===== src/rtl/ring_noc_pkg.sv =====
// Shared helpers for the ring router: dest extraction, dateline VC promotion
// and a round-robin grant usable for any requester count up to MAX_REQ.
package ring_noc_pkg;

    localparam int unsigned MAX_REQ    = 16;
    localparam int unsigned MAX_FLIT_W = 64;

    function automatic int unsigned flit_dest(logic [MAX_FLIT_W-1:0] flit,
                                              int unsigned flit_w, int unsigned node_w);
        logic [MAX_FLIT_W-1:0] mask;
        mask = (64'd1 << node_w) - 64'd1;
        return 32'((flit >> (flit_w - node_w)) & mask);
    endfunction

    // The highest-numbered node is the dateline: flits crossing it climb one VC.
    function automatic int unsigned promote_vc(int unsigned vc, int unsigned node,
                                               int unsigned node_w, int unsigned num_vc);
        if (node == (32'd1 << node_w) - 32'd1) begin
            return (vc + 32'd1 < num_vc) ? vc + 32'd1 : num_vc - 32'd1;
        end
        return vc;
    endfunction

    function automatic logic [MAX_REQ-1:0] rr_grant(logic [MAX_REQ-1:0] req,
                                                    int unsigned ptr, int unsigned n);
        logic [MAX_REQ-1:0] gnt;
        int unsigned        idx;
        gnt = '0;
        for (int unsigned i = 0; i < MAX_REQ; i++) begin
            if (i < n) begin
                idx = (ptr + i) % n;
                if (gnt == '0 && req[idx]) gnt[idx] = 1'b1;
            end
        end
        return gnt;
    endfunction

endpackage


===== src/rtl/ring_router_vc_if.sv =====
// Handshake bundle between a ring stop and its upstream/downstream links and NI.
interface ring_router_vc_if #(
    parameter int unsigned FLIT_W = 8,
    parameter int unsigned NUM_VC = 2
);
    localparam int unsigned VC_W = $clog2(NUM_VC);

    logic              up_valid;
    logic [VC_W-1:0]   up_vc;
    logic [FLIT_W-1:0] up_flit;
    logic [NUM_VC-1:0] up_ready;
    logic              ni_in_valid;
    logic [FLIT_W-1:0] ni_in_flit;
    logic              ni_in_ready;
    logic              down_valid;
    logic [VC_W-1:0]   down_vc;
    logic [FLIT_W-1:0] down_flit;
    logic [NUM_VC-1:0] down_ready;
    logic              ni_out_valid;
    logic [FLIT_W-1:0] ni_out_flit;
    logic              ni_out_ready;
    logic              free;
    logic              hold;

    modport master (
        output up_valid, up_vc, up_flit, ni_in_valid, ni_in_flit, down_ready, ni_out_ready,
        input  up_ready, ni_in_ready, down_valid, down_vc, down_flit, ni_out_valid,
               ni_out_flit, free, hold
    );

    modport slave (
        input  up_valid, up_vc, up_flit, ni_in_valid, ni_in_flit, down_ready, ni_out_ready,
        output up_ready, ni_in_ready, down_valid, down_vc, down_flit, ni_out_valid,
               ni_out_flit, free, hold
    );
endinterface


===== src/rtl/ring_vc_fifo.sv =====
// Single-clock FIFO with registered occupancy; full/empty derive from the count.
module ring_vc_fifo #(
    parameter int unsigned WIDTH = 8,
    parameter int unsigned DEPTH = 4
) (
    input  logic                       clk,
    input  logic                       rst,
    input  logic                       push,
    input  logic [WIDTH-1:0]           din,
    input  logic                       pop,
    output logic [WIDTH-1:0]           dout,
    output logic                       full,
    output logic                       empty,
    output logic [$clog2(DEPTH):0]     count
);
    localparam int unsigned AW = $clog2(DEPTH);

    logic [WIDTH-1:0] mem [DEPTH];
    logic [AW-1:0]    wr_ptr_q, rd_ptr_q;
    logic [AW:0]      count_q, count_d;
    logic             do_push, do_pop;

    assign full    = (count_q == (AW+1)'(DEPTH));
    assign empty   = (count_q == '0);
    assign count   = count_q;
    assign dout    = mem[rd_ptr_q];
    assign do_push = push && !full;
    assign do_pop  = pop && !empty;

    always_comb begin
        count_d = count_q;
        if (do_push && !do_pop) count_d = count_q + 1'b1;
        if (do_pop && !do_push) count_d = count_q - 1'b1;
    end

    always_ff @(posedge clk or negedge rst) begin
        if (!rst) begin
            wr_ptr_q <= '0;
            rd_ptr_q <= '0;
            count_q  <= '0;
        end else begin
            if (do_push) wr_ptr_q <= wr_ptr_q + 1'b1;
            if (do_pop)  rd_ptr_q <= rd_ptr_q + 1'b1;
            count_q <= count_d;
        end
    end

    always_ff @(posedge clk) begin
        if (do_push) mem[wr_ptr_q] <= din;
    end
endmodule


===== src/rtl/ring_router_vc.sv =====
// Ring stop: per-VC input FIFOs plus NI injection FIFO, round-robin ejection and
// forwarding arbiters, dateline VC promotion on the highest-numbered node.
module ring_router_vc
    import ring_noc_pkg::*;
#(
    parameter int unsigned FLIT_W   = 8,
    parameter int unsigned NODE_W   = 2,
    parameter int unsigned NUM_VC   = 2,
    parameter int unsigned VC_DEPTH = 4
) (
    input  logic               clk,
    input  logic               rst,
    input  logic [NODE_W-1:0]  current_node,
    ring_router_vc_if.slave    bus
);
    localparam int unsigned VC_W  = $clog2(NUM_VC);
    localparam int unsigned NREQ  = NUM_VC + 1;
    localparam int unsigned CNT_W = $clog2(VC_DEPTH) + 1;
    localparam int unsigned EP_W  = $clog2(NUM_VC);
    localparam int unsigned FP_W  = $clog2(NREQ);

    logic [NUM_VC-1:0] vc_push, vc_pop, vc_full, vc_empty;
    logic [FLIT_W-1:0] vc_head [NUM_VC];
    logic [CNT_W-1:0]  vc_count [NUM_VC];
    logic              inj_push, inj_pop, inj_full, inj_empty;
    logic [FLIT_W-1:0] inj_head;
    logic [CNT_W-1:0]  inj_count;

    for (genvar v = 0; v < NUM_VC; v++) begin : g_vc
        assign vc_push[v] = bus.up_valid && (bus.up_vc == VC_W'(v)) && !vc_full[v];
        ring_vc_fifo #(.WIDTH(FLIT_W), .DEPTH(VC_DEPTH)) u_fifo (
            .clk   (clk),
            .rst   (rst),
            .push  (vc_push[v]),
            .din   (bus.up_flit),
            .pop   (vc_pop[v]),
            .dout  (vc_head[v]),
            .full  (vc_full[v]),
            .empty (vc_empty[v]),
            .count (vc_count[v])
        );
    end

    assign inj_push = bus.ni_in_valid && !inj_full;

    ring_vc_fifo #(.WIDTH(FLIT_W), .DEPTH(VC_DEPTH)) u_inj_fifo (
        .clk   (clk),
        .rst   (rst),
        .push  (inj_push),
        .din   (bus.ni_in_flit),
        .pop   (inj_pop),
        .dout  (inj_head),
        .full  (inj_full),
        .empty (inj_empty),
        .count (inj_count)
    );

    logic [NUM_VC-1:0] ej_req, ej_gnt;
    logic [NREQ-1:0]   fw_elig, fw_gnt;
    logic [VC_W-1:0]   out_vc [NREQ];
    logic [EP_W-1:0]   ej_ptr_q, ej_ptr_d, ej_idx;
    logic [FP_W-1:0]   fw_ptr_q, fw_ptr_d, fw_idx;
    logic [FLIT_W-1:0] ej_flit, fw_flit;
    logic [VC_W-1:0]   fw_vc;
    logic              ej_done, free_c;

    // Eligibility already folds in the downstream ready of the outgoing VC.
    always_comb begin
        ej_req  = '0;
        fw_elig = '0;
        for (int unsigned v = 0; v < NUM_VC; v++) begin
            out_vc[v] = VC_W'(promote_vc(v, 32'(current_node), NODE_W, NUM_VC));
            if (!vc_empty[v]) begin
                if (NODE_W'(flit_dest(MAX_FLIT_W'(vc_head[v]), FLIT_W, NODE_W)) == current_node)
                    ej_req[v] = 1'b1;
                else
                    fw_elig[v] = bus.down_ready[out_vc[v]];
            end
        end
        out_vc[NUM_VC]  = VC_W'(promote_vc(32'd0, 32'(current_node), NODE_W, NUM_VC));
        fw_elig[NUM_VC] = !inj_empty && bus.down_ready[out_vc[NUM_VC]];
    end

    assign ej_gnt  = NUM_VC'(rr_grant(MAX_REQ'(ej_req), 32'(ej_ptr_q), NUM_VC));
    assign fw_gnt  = NREQ'(rr_grant(MAX_REQ'(fw_elig), 32'(fw_ptr_q), NREQ));
    assign ej_done = (|ej_req) && bus.ni_out_ready;

    always_comb begin
        ej_flit = '0;
        ej_idx  = '0;
        fw_flit = '0;
        fw_vc   = '0;
        fw_idx  = '0;
        vc_pop  = '0;
        for (int unsigned v = 0; v < NUM_VC; v++) begin
            if (ej_gnt[v]) begin
                ej_flit = vc_head[v];
                ej_idx  = EP_W'(v);
            end
            if (fw_gnt[v]) begin
                fw_flit = vc_head[v];
                fw_vc   = out_vc[v];
                fw_idx  = FP_W'(v);
            end
            vc_pop[v] = (ej_gnt[v] && bus.ni_out_ready) || fw_gnt[v];
        end
        if (fw_gnt[NUM_VC]) begin
            fw_flit = inj_head;
            fw_vc   = out_vc[NUM_VC];
            fw_idx  = FP_W'(NUM_VC);
        end
        inj_pop = fw_gnt[NUM_VC];
    end

    always_comb begin
        ej_ptr_d = ej_ptr_q;
        fw_ptr_d = fw_ptr_q;
        if (ej_done) ej_ptr_d = (ej_idx == EP_W'(NUM_VC - 1)) ? '0 : ej_idx + 1'b1;
        if (|fw_elig) fw_ptr_d = (fw_idx == FP_W'(NREQ - 1)) ? '0 : fw_idx + 1'b1;
    end

    always_ff @(posedge clk or negedge rst) begin
        if (!rst) begin
            ej_ptr_q <= '0;
            fw_ptr_q <= '0;
        end else begin
            ej_ptr_q <= ej_ptr_d;
            fw_ptr_q <= fw_ptr_d;
        end
    end

    always_comb begin
        free_c = (inj_count == '0);
        for (int unsigned v = 0; v < NUM_VC; v++) begin
            if (vc_count[v] != '0) free_c = 1'b0;
        end
    end

    assign bus.up_ready     = ~vc_full;
    assign bus.ni_in_ready  = !inj_full;
    assign bus.down_valid   = |fw_elig;
    assign bus.down_vc      = fw_vc;
    assign bus.down_flit    = fw_flit;
    assign bus.ni_out_valid = |ej_req;
    assign bus.ni_out_flit  = ej_flit;
    assign bus.free         = free_c;
    assign bus.hold         = (|vc_full) || inj_full;
endmodule

===== src/flat_wrapper.sv =====
// flat-port wrapper written by rule: the top's interface ports become plain ports
module ring_router_vc_flat import ring_noc_pkg::*;
#(
    parameter int unsigned FLIT_W   = 8,
    parameter int unsigned NODE_W   = 2,
    parameter int unsigned NUM_VC   = 2,
    parameter int unsigned VC_DEPTH = 4
)
  (clk, rst, current_node, bus_up_valid, bus_up_vc, bus_up_flit, bus_ni_in_valid, bus_ni_in_flit, bus_down_ready, bus_ni_out_ready, bus_up_ready, bus_ni_in_ready, bus_down_valid, bus_down_vc, bus_down_flit, bus_ni_out_valid, bus_ni_out_flit, bus_free, bus_hold);
  ring_router_vc_if #(.FLIT_W(FLIT_W), .NUM_VC(NUM_VC)) bus_i ();
  input  logic clk;
  input  logic rst;
  input  logic [NODE_W-1:0] current_node;
  input wire logic [$bits(bus_i.up_valid)-1:0] bus_up_valid;
  input wire logic [$bits(bus_i.up_vc)-1:0] bus_up_vc;
  input wire logic [$bits(bus_i.up_flit)-1:0] bus_up_flit;
  input wire logic [$bits(bus_i.ni_in_valid)-1:0] bus_ni_in_valid;
  input wire logic [$bits(bus_i.ni_in_flit)-1:0] bus_ni_in_flit;
  input wire logic [$bits(bus_i.down_ready)-1:0] bus_down_ready;
  input wire logic [$bits(bus_i.ni_out_ready)-1:0] bus_ni_out_ready;
  output wire logic [$bits(bus_i.up_ready)-1:0] bus_up_ready;
  output wire logic [$bits(bus_i.ni_in_ready)-1:0] bus_ni_in_ready;
  output wire logic [$bits(bus_i.down_valid)-1:0] bus_down_valid;
  output wire logic [$bits(bus_i.down_vc)-1:0] bus_down_vc;
  output wire logic [$bits(bus_i.down_flit)-1:0] bus_down_flit;
  output wire logic [$bits(bus_i.ni_out_valid)-1:0] bus_ni_out_valid;
  output wire logic [$bits(bus_i.ni_out_flit)-1:0] bus_ni_out_flit;
  output wire logic [$bits(bus_i.free)-1:0] bus_free;
  output wire logic [$bits(bus_i.hold)-1:0] bus_hold;
  assign bus_i.up_valid = bus_up_valid;
  assign bus_i.up_vc = bus_up_vc;
  assign bus_i.up_flit = bus_up_flit;
  assign bus_i.ni_in_valid = bus_ni_in_valid;
  assign bus_i.ni_in_flit = bus_ni_in_flit;
  assign bus_i.down_ready = bus_down_ready;
  assign bus_i.ni_out_ready = bus_ni_out_ready;
  assign bus_up_ready = bus_i.up_ready;
  assign bus_ni_in_ready = bus_i.ni_in_ready;
  assign bus_down_valid = bus_i.down_valid;
  assign bus_down_vc = bus_i.down_vc;
  assign bus_down_flit = bus_i.down_flit;
  assign bus_ni_out_valid = bus_i.ni_out_valid;
  assign bus_ni_out_flit = bus_i.ni_out_flit;
  assign bus_free = bus_i.free;
  assign bus_hold = bus_i.hold;
  ring_router_vc #(.FLIT_W(FLIT_W), .NODE_W(NODE_W), .NUM_VC(NUM_VC), .VC_DEPTH(VC_DEPTH)) u_core (.clk(clk), .rst(rst), .current_node(current_node), .bus(bus_i));
endmodule

===== config.mk =====
export PLATFORM = asap7
export DESIGN_NAME = ring_router_vc_flat
export DESIGN_NICKNAME = d
export VERILOG_FILES = /design/src/rtl/ring_noc_pkg.sv /design/src/rtl/ring_router_vc_if.sv /design/src/rtl/ring_vc_fifo.sv /design/src/rtl/ring_router_vc.sv /design/src/flat_wrapper.sv
export SDC_FILE = /design/constraint.sdc
export NUM_CORES = 1
export LEC_CHECK = 0
export ABC_AREA = 0
export BUFFER_PORTS_ARGS = -buffer_cell BUFx2_ASAP7_75t_R
export CAP_MARGIN = 20
export CORE_MARGIN = 1
export CORE_UTILIZATION = 30
export CORNER = BC
export CTS_CLUSTER_SIZE = 24
export DETAILED_ROUTE_END_ITERATION = 6
export GPL_TIMING_DRIVEN = 0
export MAX_ROUTING_LAYER = M5
export PLACE_DENSITY = 0.45
export SLEW_MARGIN = 15
export SYNTH_ARGS = -nofsm -noshare
export SYNTH_HDL_FRONTEND = slang
export SYNTH_HIERARCHICAL = 1
export SYNTH_MINIMUM_KEEP_SIZE = 0
export SYNTH_SLANG_ARGS = --single-unit

===== constraint.sdc =====
# times in ps, capacitances in fF
create_clock -name clk -period 435 [get_ports clk]
set_input_delay 87 -clock clk [delete_from_list [all_inputs] [get_ports clk]]
set_output_delay 87 -clock clk [all_outputs]
set_load 0.5 [all_outputs]

==> flow_metrics.py, run 1 <==
metrics = {
    "setup_path": {
        "path_class": "flip-flop to output port",
        "cp_data_required_time_ps": 348,
        "max_stage_delay_ps": 43,
        "crit_family": "compound AO/OA/AOI/OAI gates",
        "end_kind": "output port",
        "critPathBufInv": 5,
        "arrival_ps": 343,
        "cp_slowest_cell": "DFFASRHQNx1",
        "critical-path-top-cell-by-count": "BUFx6f",
        "crit_path_start_kind": "flip-flop",
        "crit_chain": "BUFx6f, BUFx6f, NAND2x1, OA211x2, AO21x2, XNOR2x2, AOI211x1, AO32x1, BUFx6f, OR2x6, INVx5, AO221x2, BUFx3",
        "worstPathMaxFanout": 5,
    },
    "cts": {
        "clkLatencyLatePin_ps": 65,
        "cts.clk_slew.worst_paths_ps": 12,
        "htreeDepth": 4,
        "cts_made_buffers": 17,
        "cts_tree": "built",
        "hold_buffers": 0,
        "clock_path_buffers": 2,
        "clock_sinks": 120,
        "cts-root-buf": "BUFx4",
    },
    "synthesis": {
        "synth_warnings": 36,
        "syn_inst": 732,
        "synth_top_cell_area_share_pct": 29.5,
        "ys_top_cells_by_area": "DFFHQNx1, NAND2x1, DFFASRHQNx1, OA21x2, AO21x1",
        "synth-main-ff-cell": "DFFHQNx1",
        "synth.most_common_cell": "NAND2x1",
        "synth_area_leader_cell": "DFFHQNx1",
        "yosys-top-cells-count": "NAND2x1, DFFHQNx1, INVx1",
        "ys_ff_latch": 120,
        "yosys.cell_types.count": 39,
        "avgSynthCellArea_um2": 0.130,
        "async_reset_ff_share_pct": 20.0,
        "syn_area_um2": 94.9,
        "ys_seq_area_share_pct": 39.1,
    },
    "die": {
        "die_h_um": 19.8,
        "start_util_pct": 30.5,
        "io_pins": 50,
        "fp.dieW_um": 19.8,
        "die_area_um2": 392,
        "core-area_um2": 311,
        "rows": 65,
    },
    "pwr": {
        "p_leak_nw": 70.1,
        "power.density_nw_per_um2": 28000,
        "total_power_w": 0.00315,
        "irDropWorstVdd_mv": 5.05,
    },
    "cells_and_area": {
        "fin_nets": 868,
        "fillers": 1524,
        "syn2layout_area_growth_pct": 18.5,
        "drive_above_1_share_pct": 38.6,
        "diodes": 0,
        "fin_util_pct": 36.2,
    },
    "route": {
        "wl_per_cell_um": 2.29,
        "firstDrtPassIters": 5,
        "viasPerCell": 6.67,
        "drtAntennaViolNets": 0,
        "wl_um": 2250,
        "drc": 0,
        "vias": 6561,
        "drt_iter0_drc": 148,
    },
    "timing": {
        "setup_viol": 0,
        "skew_ps": 6.53,
        "post-route-period-util_pct": 98.9,
        "fmax_mhz": 2320,
        "relSlewSlack_pct": 71.3,
        "worst_pin_slew_ps": 91.7,
        "final-hold-violation-count": 0,
        "slew_violations": 0,
        "grt_setup_unrepaired": "true",
        "min_period_ps": 430,
    },
    "place": {
        "dp_hpwl_um": 1680,
        "place_congestion": 0.593,
        "io_buffers": 49,
    },
    "grt": {
        "grt_max_degree": 25,
        "grt_pass1_vias": 6258,
        "grt_usage_pct": 9.33,
        "grt_pass1_wl_um": 3430,
        "grt.overflow.total": 0,
    },
    "outcome": {
        "status": "complete, no violations",
    },
    "min_path": {
        "hold_class": "primary input to asynchronous set/reset pin",
    },
    "run": {
        "maxCapViolations": 0,
    },
}
## through the flow
step                      worst slack (ps)  setup TNS [ps]  cell area, µm²  std cells  hold slack [ps]
after global routing                 -8.57           -36.1             113        983             35.6
after floorplan                       73.5               0            95.8        752             43.6
after CTS                            0.253               0             111        970             35.7
after detailed placement              39.9               0             103        931             44.6
final                                 4.68               0             113        983             36.1
after global placement                40.2               0             103        931             44.5
## state kept, by name (all words and copies together) (netlist names)
name / flops
u_core/ej_ptr_q: 1
u_core/fw_ptr_q: 2
u_core/g_vc.u_fifo/count: 6
u_core/g_vc.u_fifo/mem: 64
u_core/g_vc.u_fifo/rd_ptr_q: 4
u_core/g_vc.u_fifo/wr_ptr_q: 4
u_core/u_inj_fifo/count: 3
u_core/u_inj_fifo/mem: 32
u_core/u_inj_fifo/rd_ptr_q: 2
u_core/u_inj_fifo/wr_ptr_q: 2
## power by group
group | internal (W) | leakage, nW | switching (W) | total [W]
registers | 0.000779 | 17.1 | 0.000163 | 0.000942
logic | 0.000879 | 46.7 | 0.000730 | 0.00161
clock network | 0.000426 | 6.34 | 0.000178 | 0.000604
## worst reg2reg max path, delay by kind of cell, from the launching register on
family	cells	stage delay, ps
AOI/OAI and AO/OA	7	179
xor gates and xnor gates	1	24
buffers and inverters	3	49
DFF	1	43
and+or+nand+nor	2	41
## cell families (layout without fill, tap and decap cells)
family          after synthesis  count (layout)  share of synthesized area (%)
compound gates              234             234                           26.1
flops                       120             120                           39.1
other cells                   4              24                          0.184
simple gates                225             225                           22.0
xor+xnor                     20              20                           3.42
buf+inv                     129             230                           9.23
## repair_timing
action,in CTS,in global routing
gates resized for setup,18,9
pin swaps,4,7
setup buffers,8,14
setup endpoints to repair,9,9
cloned,1,0
## cell type report
class | instances | area, µm² | area share (%)
buffer | 37 | 5.10 | 4.53
clock buffer | 30 | 6.59 | 5.86
inverter | 91 | 4.18 | 3.72
multi-input combinational | 479 | 49.0 | 43.6
sequential | 120 | 37.1 | 33.0
tap | 130 | 3.79 | 3.37
tie | 24 | 1.05 | 0.933
timing repair buffer | 72 | 5.69 | 5.05
## placed cells by master, fill, tap and decap left out, types with 6 or more instances in the layout
cell type    count
BUFx2           55
BUFx10          16
OA21x2          78
NOR3x1           8
OAI21x1         11
AND2x2          18
OA211x2         39
AND3x1          34
AO22x1           8
AO221x1          8
OR3x1           13
TIEHIx1         24
NOR2x1          27
BUFx3           27
XNOR2x2         14
DFFASRHQNx1     24
NAND2x1        108
INVx1           83
BUFx6f          22
NAND2x2          8
DFFHQNx1        96
AO21x1          68
BUFx4f           6
AO21x2          11
## worst paths after layout
kind / start / endpoint / slack [ps] / cells past startpoint
setup / recovery: u_core/g_vc[1].u_fifo/rd_ptr_q[0] / bus_down_vc / 5 / 13
hold / removal: rst / u_core/u_inj_fifo/count[2] / 36 / 1
setup reg to reg: u_core/g_vc[1].u_fifo/rd_ptr_q[0] / u_core/g_vc[1].u_fifo/count[1] / 90 / 13
hold reg to reg: u_core/g_vc[0].u_fifo/mem[1][5] / u_core/g_vc[0].u_fifo/mem[1][5] / 45 / 2
max in group asynchronous: rst / u_core/g_vc[0].u_fifo/rd_ptr_q[0] / 372 / 1
min in group clk: bus_ni_in_flit[2] / u_core/u_inj_fifo/mem[2][2] / 43 / 2
## layer usage
layer / wire [µm] / GRT usage (%) / vias to the layer above
M7: 0 / - / -
M6: 0 / - / 0
M5: 44 / 1.63 / 0
M4: 92 / 1.99 / 40
M3: 1130 / 14.7 / 216
M2: 991 / 16.4 / 3672
M1: - / - / 2633
Note: power is estimated with default switching activity, not from simulation.
==> run 2: changes to the inputs <==
GPL_TIMING_DRIVEN = 1   (was 0)
SYNTH_HIERARCHICAL = unset   (was 1)
SYNTH_MINIMUM_KEEP_SIZE = unset   (was 0)
clock period = 540 ps   (was 435 ps; I/O delays follow)
==> run 2 against run 1 <==
  * Area after synthesis fell by 5.7%
  * Non-clock buffer count fell by 58
  * Sequential power down 12%
  * Global-route usage is 0.79 points lower
  * Power decreased by 27%
  * Utilization fell by 1.9 points
  * Die area shrank 5.1%
  * Count of clock-buffer cells in the layout down 9
  * Critical endpoint is now bus_down_flit[1]
  * Largest cell class unchanged
==> flow_metrics.py, run 2 <==
metrics = {
    "place": {
        "place_congestion": 0.567,
        "dp_cells": 834,
        "dp_hpwl_um": 1420,
        "io_buffers": 49,
    },
    "setup_path": {
        "endpoint": "bus_down_flit[1]",
        "r2r_slack_ps": 226,
        "cp_data_required_time_ps": 432,
        "rr_worst_depth": 9,
        "path_class": "flip-flop to output port",
        "arrival_ps": 368,
        "reg2reg_to": "u_core.u_inj_fifo.rd_ptr_q[1]",
        "worstPathMaxFanout": 22,
        "crit_path_start_kind": "flip-flop",
        "r2r-start": "u_core.g_vc[0].u_fifo.rd_ptr_q[0]",
        "end_kind": "output port",
        "crit_start": "u_core.g_vc[0].u_fifo.rd_ptr_q[0]",
    },
    "cells_and_area": {
        "layout_commonest_cell": "AO21x1",
        "syn2layout_area_growth_pct": 12.2,
        "diodes": 0,
        "fin_nets": 753,
        "largest_register": "u_core.g_vc.u_fifo.mem",
        "largest_reg_flops": 64,
        "layout.cells.non_filler": 866,
        "final_cell_mix": "AO21x1, NOR2x1, DFFHQNx1",
        "fillers": 1375,
        "drive_above_1_share_pct": 27.3,
    },
    "die": {
        "core-area_um2": 293,
        "die_h_um": 19.3,
        "io_pins": 50,
        "start_util_pct": 30.6,
        "rows": 63,
        "die_area_um2": 372,
        "fp.dieW_um": 19.3,
    },
    "route": {
        "wl_m3_um": 876,
        "viasPerCell": 6.81,
        "wl_per_cell_um": 2.27,
        "drc": 0,
        "firstDrtPassIters": 4,
        "wl_m4_um": 129,
        "wl_m2_um": 931,
        "wl_um": 1960,
        "vias": 5899,
        "drtAntennaViolNets": 0,
        "drt_iter0_drc": 92,
    },
    "pwr": {
        "irDropWorstVdd_mv": 3.99,
        "power.density_nw_per_um2": 22800,
        "total_power_w": 0.00229,
        "p_leak_nw": 57.1,
    },
    "grt": {
        "grt_pass1_wl_um": 2970,
        "grt_max_degree": 33,
        "grt_pass1_vias": 5360,
        "grt_usage_pct": 8.55,
        "grt.overflow.total": 0,
    },
    "cts": {
        "cts_tree": "built",
        "clkLatencyLatePin_ps": 62,
        "clock_path_buffers": 2,
        "postCtsSetupBuffers": 0,
        "cts_made_buffers": 17,
        "cts.clk_slew.worst_paths_ps": 12,
        "cts-root-buf": "BUFx4",
        "cts_resized": 0,
        "clock_sinks": 120,
        "hold_buffers": 0,
        "htreeDepth": 4,
    },
    "timing": {
        "fmax_mhz": 2100,
        "post-route-period-util_pct": 88.2,
        "worst_pin_slew_ps": 200,
        "min_period_ps": 476,
        "setup_viol": 0,
        "final-hold-violation-count": 0,
        "slew_violations": 0,
        "skew_ps": 3.79,
        "relSlewSlack_pct": 37.4,
        "whs_ps": 44.6,
        "setup_tns_ps": 0,
        "grt_setup_unrepaired": "false",
    },
    "synthesis": {
        "avgSynthCellArea_um2": 0.134,
        "async_reset_ff_share_pct": 20.0,
        "synth.most_common_cell": "AO21x1",
        "yosys.cell_types.count": 39,
        "yosys-top-cells-count": "AO21x1, NOR2x1, DFFHQNx1",
        "synth_top_cell_area_share_pct": 31.3,
        "synth_warnings": 1,
        "syn_area_um2": 89.6,
        "ys_ff_latch": 120,
        "ys_top_cells_by_area": "DFFHQNx1, AO21x1, DFFASRHQNx1, NOR2x1, NAND2x1",
        "ys_seq_area_share_pct": 41.4,
        "synth-main-ff-cell": "DFFHQNx1",
        "synth_area_leader_cell": "DFFHQNx1",
        "syn_inst": 670,
    },
    "min_path": {
        "hold_class": "flip-flop to flip-flop",
        "hp-start": "u_core.g_vc[1].u_fifo.count[1]",
    },
    "run": {
        "maxCapViolations": 0,
    },
    "outcome": {
        "status": "complete, no violations",
    },
}
run 2: changes by cell type after synthesis, moves of 17 or more:
cell	before	now
BUFx2	13	30
AO21x1	72	117
INVx1	84	49
NOR2x1	27	101
NAND2x1	109	40
OA21x2	78	9
run 2: worst min-delay path by stage:
stage,to,depth (start not counted)
CTS,u_core.g_vc[1].u_fifo.count[1],1
global placement,u_core.g_vc[1].u_fifo.count[1],1
detailed placement,u_core.g_vc[1].u_fifo.count[1],1
finish,u_core.g_vc[1].u_fifo.count[1],1
global route,u_core.g_vc[1].u_fifo.count[1],1
floorplan,u_core.g_vc[0].u_fifo.count[1],1
run 2: worst max-delay path: stages, from the launching register on:
cell	delay (ps)
DFFASRHQNx1	45
BUFx3	33
INVx4	20
AO211x2	24
AO21x1	20
AO22x2	26
AO21x1	22
AOI21x1	51
OA21x2	27
AO221x1	16
BUFx2	14
run 2: layout make-up:
| cell class | instances | area [µm²] | area share [%] |
|---|---|---|---|
| multi-input cells | 460 | 47.0 | 46.8 |
| flip-flops and latches | 120 | 37.1 | 36.9 |
| clock buffers | 21 | 4.11 | 4.09 |
| repair buffers | 51 | 3.75 | 3.73 |
| well taps | 126 | 3.67 | 3.65 |
| inverters | 53 | 2.41 | 2.39 |
| clock inverters | 11 | 1.44 | 1.44 |
| tie cells | 24 | 1.05 | 1.04 |
run 2: logic make-up (layout without fill, tap and decap cells):
| group | after synthesis | count (layout) | synth area share (%) |
|---|---|---|---|
| buf+inv | 89 | 136 | 6.07 |
| compound gates | 215 | 215 | 26.2 |
| flops | 120 | 120 | 41.4 |
| simple gates | 222 | 222 | 22.1 |
| xor+xnor | 23 | 23 | 4.20 |
| other cells | 1 | 24 | 0.0488 |
run 2: layer usage:
| metal | vias to the layer above | global-route usage, % | part of all wire, % |
|---|---|---|---|
| M1 | 2356 | - | - |
| M2 | 3285 | 16.8 | 47 |
| M3 | 237 | 12.0 | 45 |
| M4 | 21 | 2.18 | 6.6 |
| M5 | 0 | 1.09 | 1.2 |
| M6 | 0 | - | 0 |
| M7 | - | - | 0 |
run 2: per-stage QoR:
stage	setup WS (ps)	utilization, %	cell area, µm²
4_1_cts	60.4	34.3	101
2_1_floorplan	161	-	90.6
5_1_grt	46.6	34.3	101
3_3_place_gp	112	32.4	95.0
3_5_place_dp	108	32.4	95.0
6_report	63.8	34.3	101
run 2: report_power, final:
group          leakage [nW]  internal [W]  switching [W]  total (W)
Combinational          34.7      0.000583       0.000484    0.00107
Sequential             17.7      0.000656       0.000177   0.000833
Clock                  4.67      0.000224       0.000164   0.000388
==> run 3: changes to the inputs <==
clock period = 575 ps   (was 540 ps; I/O delays follow)
==> run 3 against run 2 <==
  * Count of clock-buffer cells in the layout is 5 higher
  * Global-route usage hardly changed
  * Clock power grew 18%
  * Critical path depth unchanged
  * Final cell count stayed put
  * Setup slack gained 24 ps
  * First-iteration DRC count increased by 55%
  * Register-to-register slack improved by 33 ps
==> flow_metrics.py, run 3 (synthesized netlist as in run 2, its figures left out) <==
metrics = {
    "outcome": {
        "status": "complete, no violations",
    },
    "route": {
        "viasPerCell": 6.89,
        "firstDrtPassIters": 2,
        "drtAntennaViolNets": 0,
        "wl_um": 1970,
        "wl_per_cell_um": 2.28,
        "vias": 5963,
        "drt_iter0_drc": 143,
        "drc": 0,
    },
    "timing": {
        "setup_tns_ps": 0,
        "grt_setup_unrepaired": "false",
        "worst_slack_ps": 88.0,
        "slew_violations": 0,
        "worst_pin_slew_ps": 209,
        "final-hold-violation-count": 0,
        "setup_viol": 0,
        "fmax_mhz": 2050,
        "post-route-period-util_pct": 84.7,
        "relSlewSlack_pct": 34.8,
        "skew_ps": 3.58,
        "min_period_ps": 487,
    },
    "grt": {
        "grt.overflow.total": 0,
        "grt_max_degree": 33,
        "grt_usage_pct": 8.57,
        "grt_pass1_vias": 5392,
        "grt_pass1_wl_um": 2970,
    },
    "cells_and_area": {
        "drive_above_1_share_pct": 27.3,
        "fin_util_pct": 34.8,
        "fin_nets": 753,
        "syn2layout_area_growth_pct": 13.9,
        "diodes": 0,
        "largest_register": "u_core.g_vc.u_fifo.mem",
        "largest_reg_flops": 64,
        "layout_commonest_cell": "AO21x1",
        "final_cell_mix": "AO21x1, NOR2x1, DFFHQNx1",
        "layout.cells.non_filler": 866,
    },
    "die": {
        "die_h_um": 19.3,
        "rows": 63,
        "core-area_um2": 293,
        "die_area_um2": 372,
        "start_util_pct": 30.6,
        "fp.dieW_um": 19.3,
        "io_pins": 50,
    },
    "cts": {
        "clock_sinks": 120,
        "hold_buffers": 0,
        "clock_path_buffers": 2,
        "cts.clk_slew.worst_paths_ps": 12,
        "clkLatencyLatePin_ps": 62,
        "cts_resized": 0,
        "cts-root-buf": "BUFx4",
        "cts_made_buffers": 17,
        "postCtsSetupBuffers": 0,
        "cts_tree": "built",
        "htreeDepth": 4,
    },
    "place": {
        "dp_hpwl_um": 1410,
        "post-place-ws_ps": 129,
        "dp_cells": 834,
        "io_buffers": 49,
        "place_congestion": 0.580,
    },
    "run": {
        "maxCapViolations": 0,
    },
    "setup_path": {
        "end_kind": "output port",
        "path_class": "flip-flop to output port",
        "arrival_ps": 372,
        "worstPathMaxFanout": 24,
        "cp_data_required_time_ps": 460,
        "crit_path_start_kind": "flip-flop",
        "rr_worst_depth": 9,
    },
    "pwr": {
        "p_leak_nw": 58.8,
        "irDropWorstVdd_mv": 4.05,
        "power.density_nw_per_um2": 22000,
    },
    "min_path": {
        "whs_path_depth": 1,
        "hold_class": "flip-flop to flip-flop",
    },
}
==> run 3: worst paths after layout <==
path	from	endpoint	slack, ps
max	u_core.g_vc[1].u_fifo.rd_ptr_q[0]	bus_down_flit[0]	88
min	u_core.g_vc[0].u_fifo.count[1]	u_core.g_vc[0].u_fifo.count[1]	44
max reg2reg	u_core.g_vc[1].u_fifo.rd_ptr_q[0]	u_core.u_inj_fifo.rd_ptr_q[1]	258
min reg2reg	u_core.g_vc[0].u_fifo.count[1]	u_core.g_vc[0].u_fifo.count[1]	44
max in group asynchronous	rst	u_core.u_inj_fifo.count[1]	485
min in group asynchronous	rst	u_core.g_vc[1].u_fifo.count[1]	63
==> run 3: power by group <==
part | internal [W] | switching [W]
logic | 0.000548 | 0.000455
clock network | 0.000306 | 0.000152
registers | 0.000616 | 0.000166
total | 0.00147 | 0.000773
==> run 3: area by class of cell <==
class / instances / area, µm²
Clock buffer: 26 / 6.01
Clock inverter: 6 / 1.05
Fill cell: 1388 / 191
Inverter: 53 / 2.41
Multi-Input combinational cell: 460 / 47.0
Sequential cell: 120 / 37.1
Tap cell: 126 / 3.67
Tie cell: 24 / 1.05
Timing Repair Buffer: 51 / 3.75
==> run 3: stage by stage <==
step	total power (W)	instance area, µm²	hold slack, ps
6_report	0.00224	102	44.5
5_1_grt	0.00232	102	45.4
4_1_cts	0.00226	102	44.3
3_5_place_dp	0.00180	95.0	44.0
3_3_place_gp	0.00179	95.0	44.0
2_1_floorplan	0.00164	90.6	41.7
==> run 3: critical path, stage by stage, from the launching register on <==
cell and delay (ps):
DFFASRHQNx1 39, BUFx3 27, INVx2 34, AO211x2 35, NAND3x1 11, AOI22x1 22
NOR2x1 19, AOI21x1 54, OA21x2 26, AO221x1 17, BUFx2 14
==> run 3: layer usage <==
metal / up-vias / share of wire, % / track usage, % / routed length (µm)
M1: 2356 / - / - / -
M2: 3336 / 48 / 16.8 / 941
M3: 241 / 45 / 12.1 / 883
M4: 30 / 5.6 / 1.84 / 110
M5: 0 / 1.8 / 1.52 / 36
M6: 0 / 0 / - / 0
M7: - / 0 / - / 0
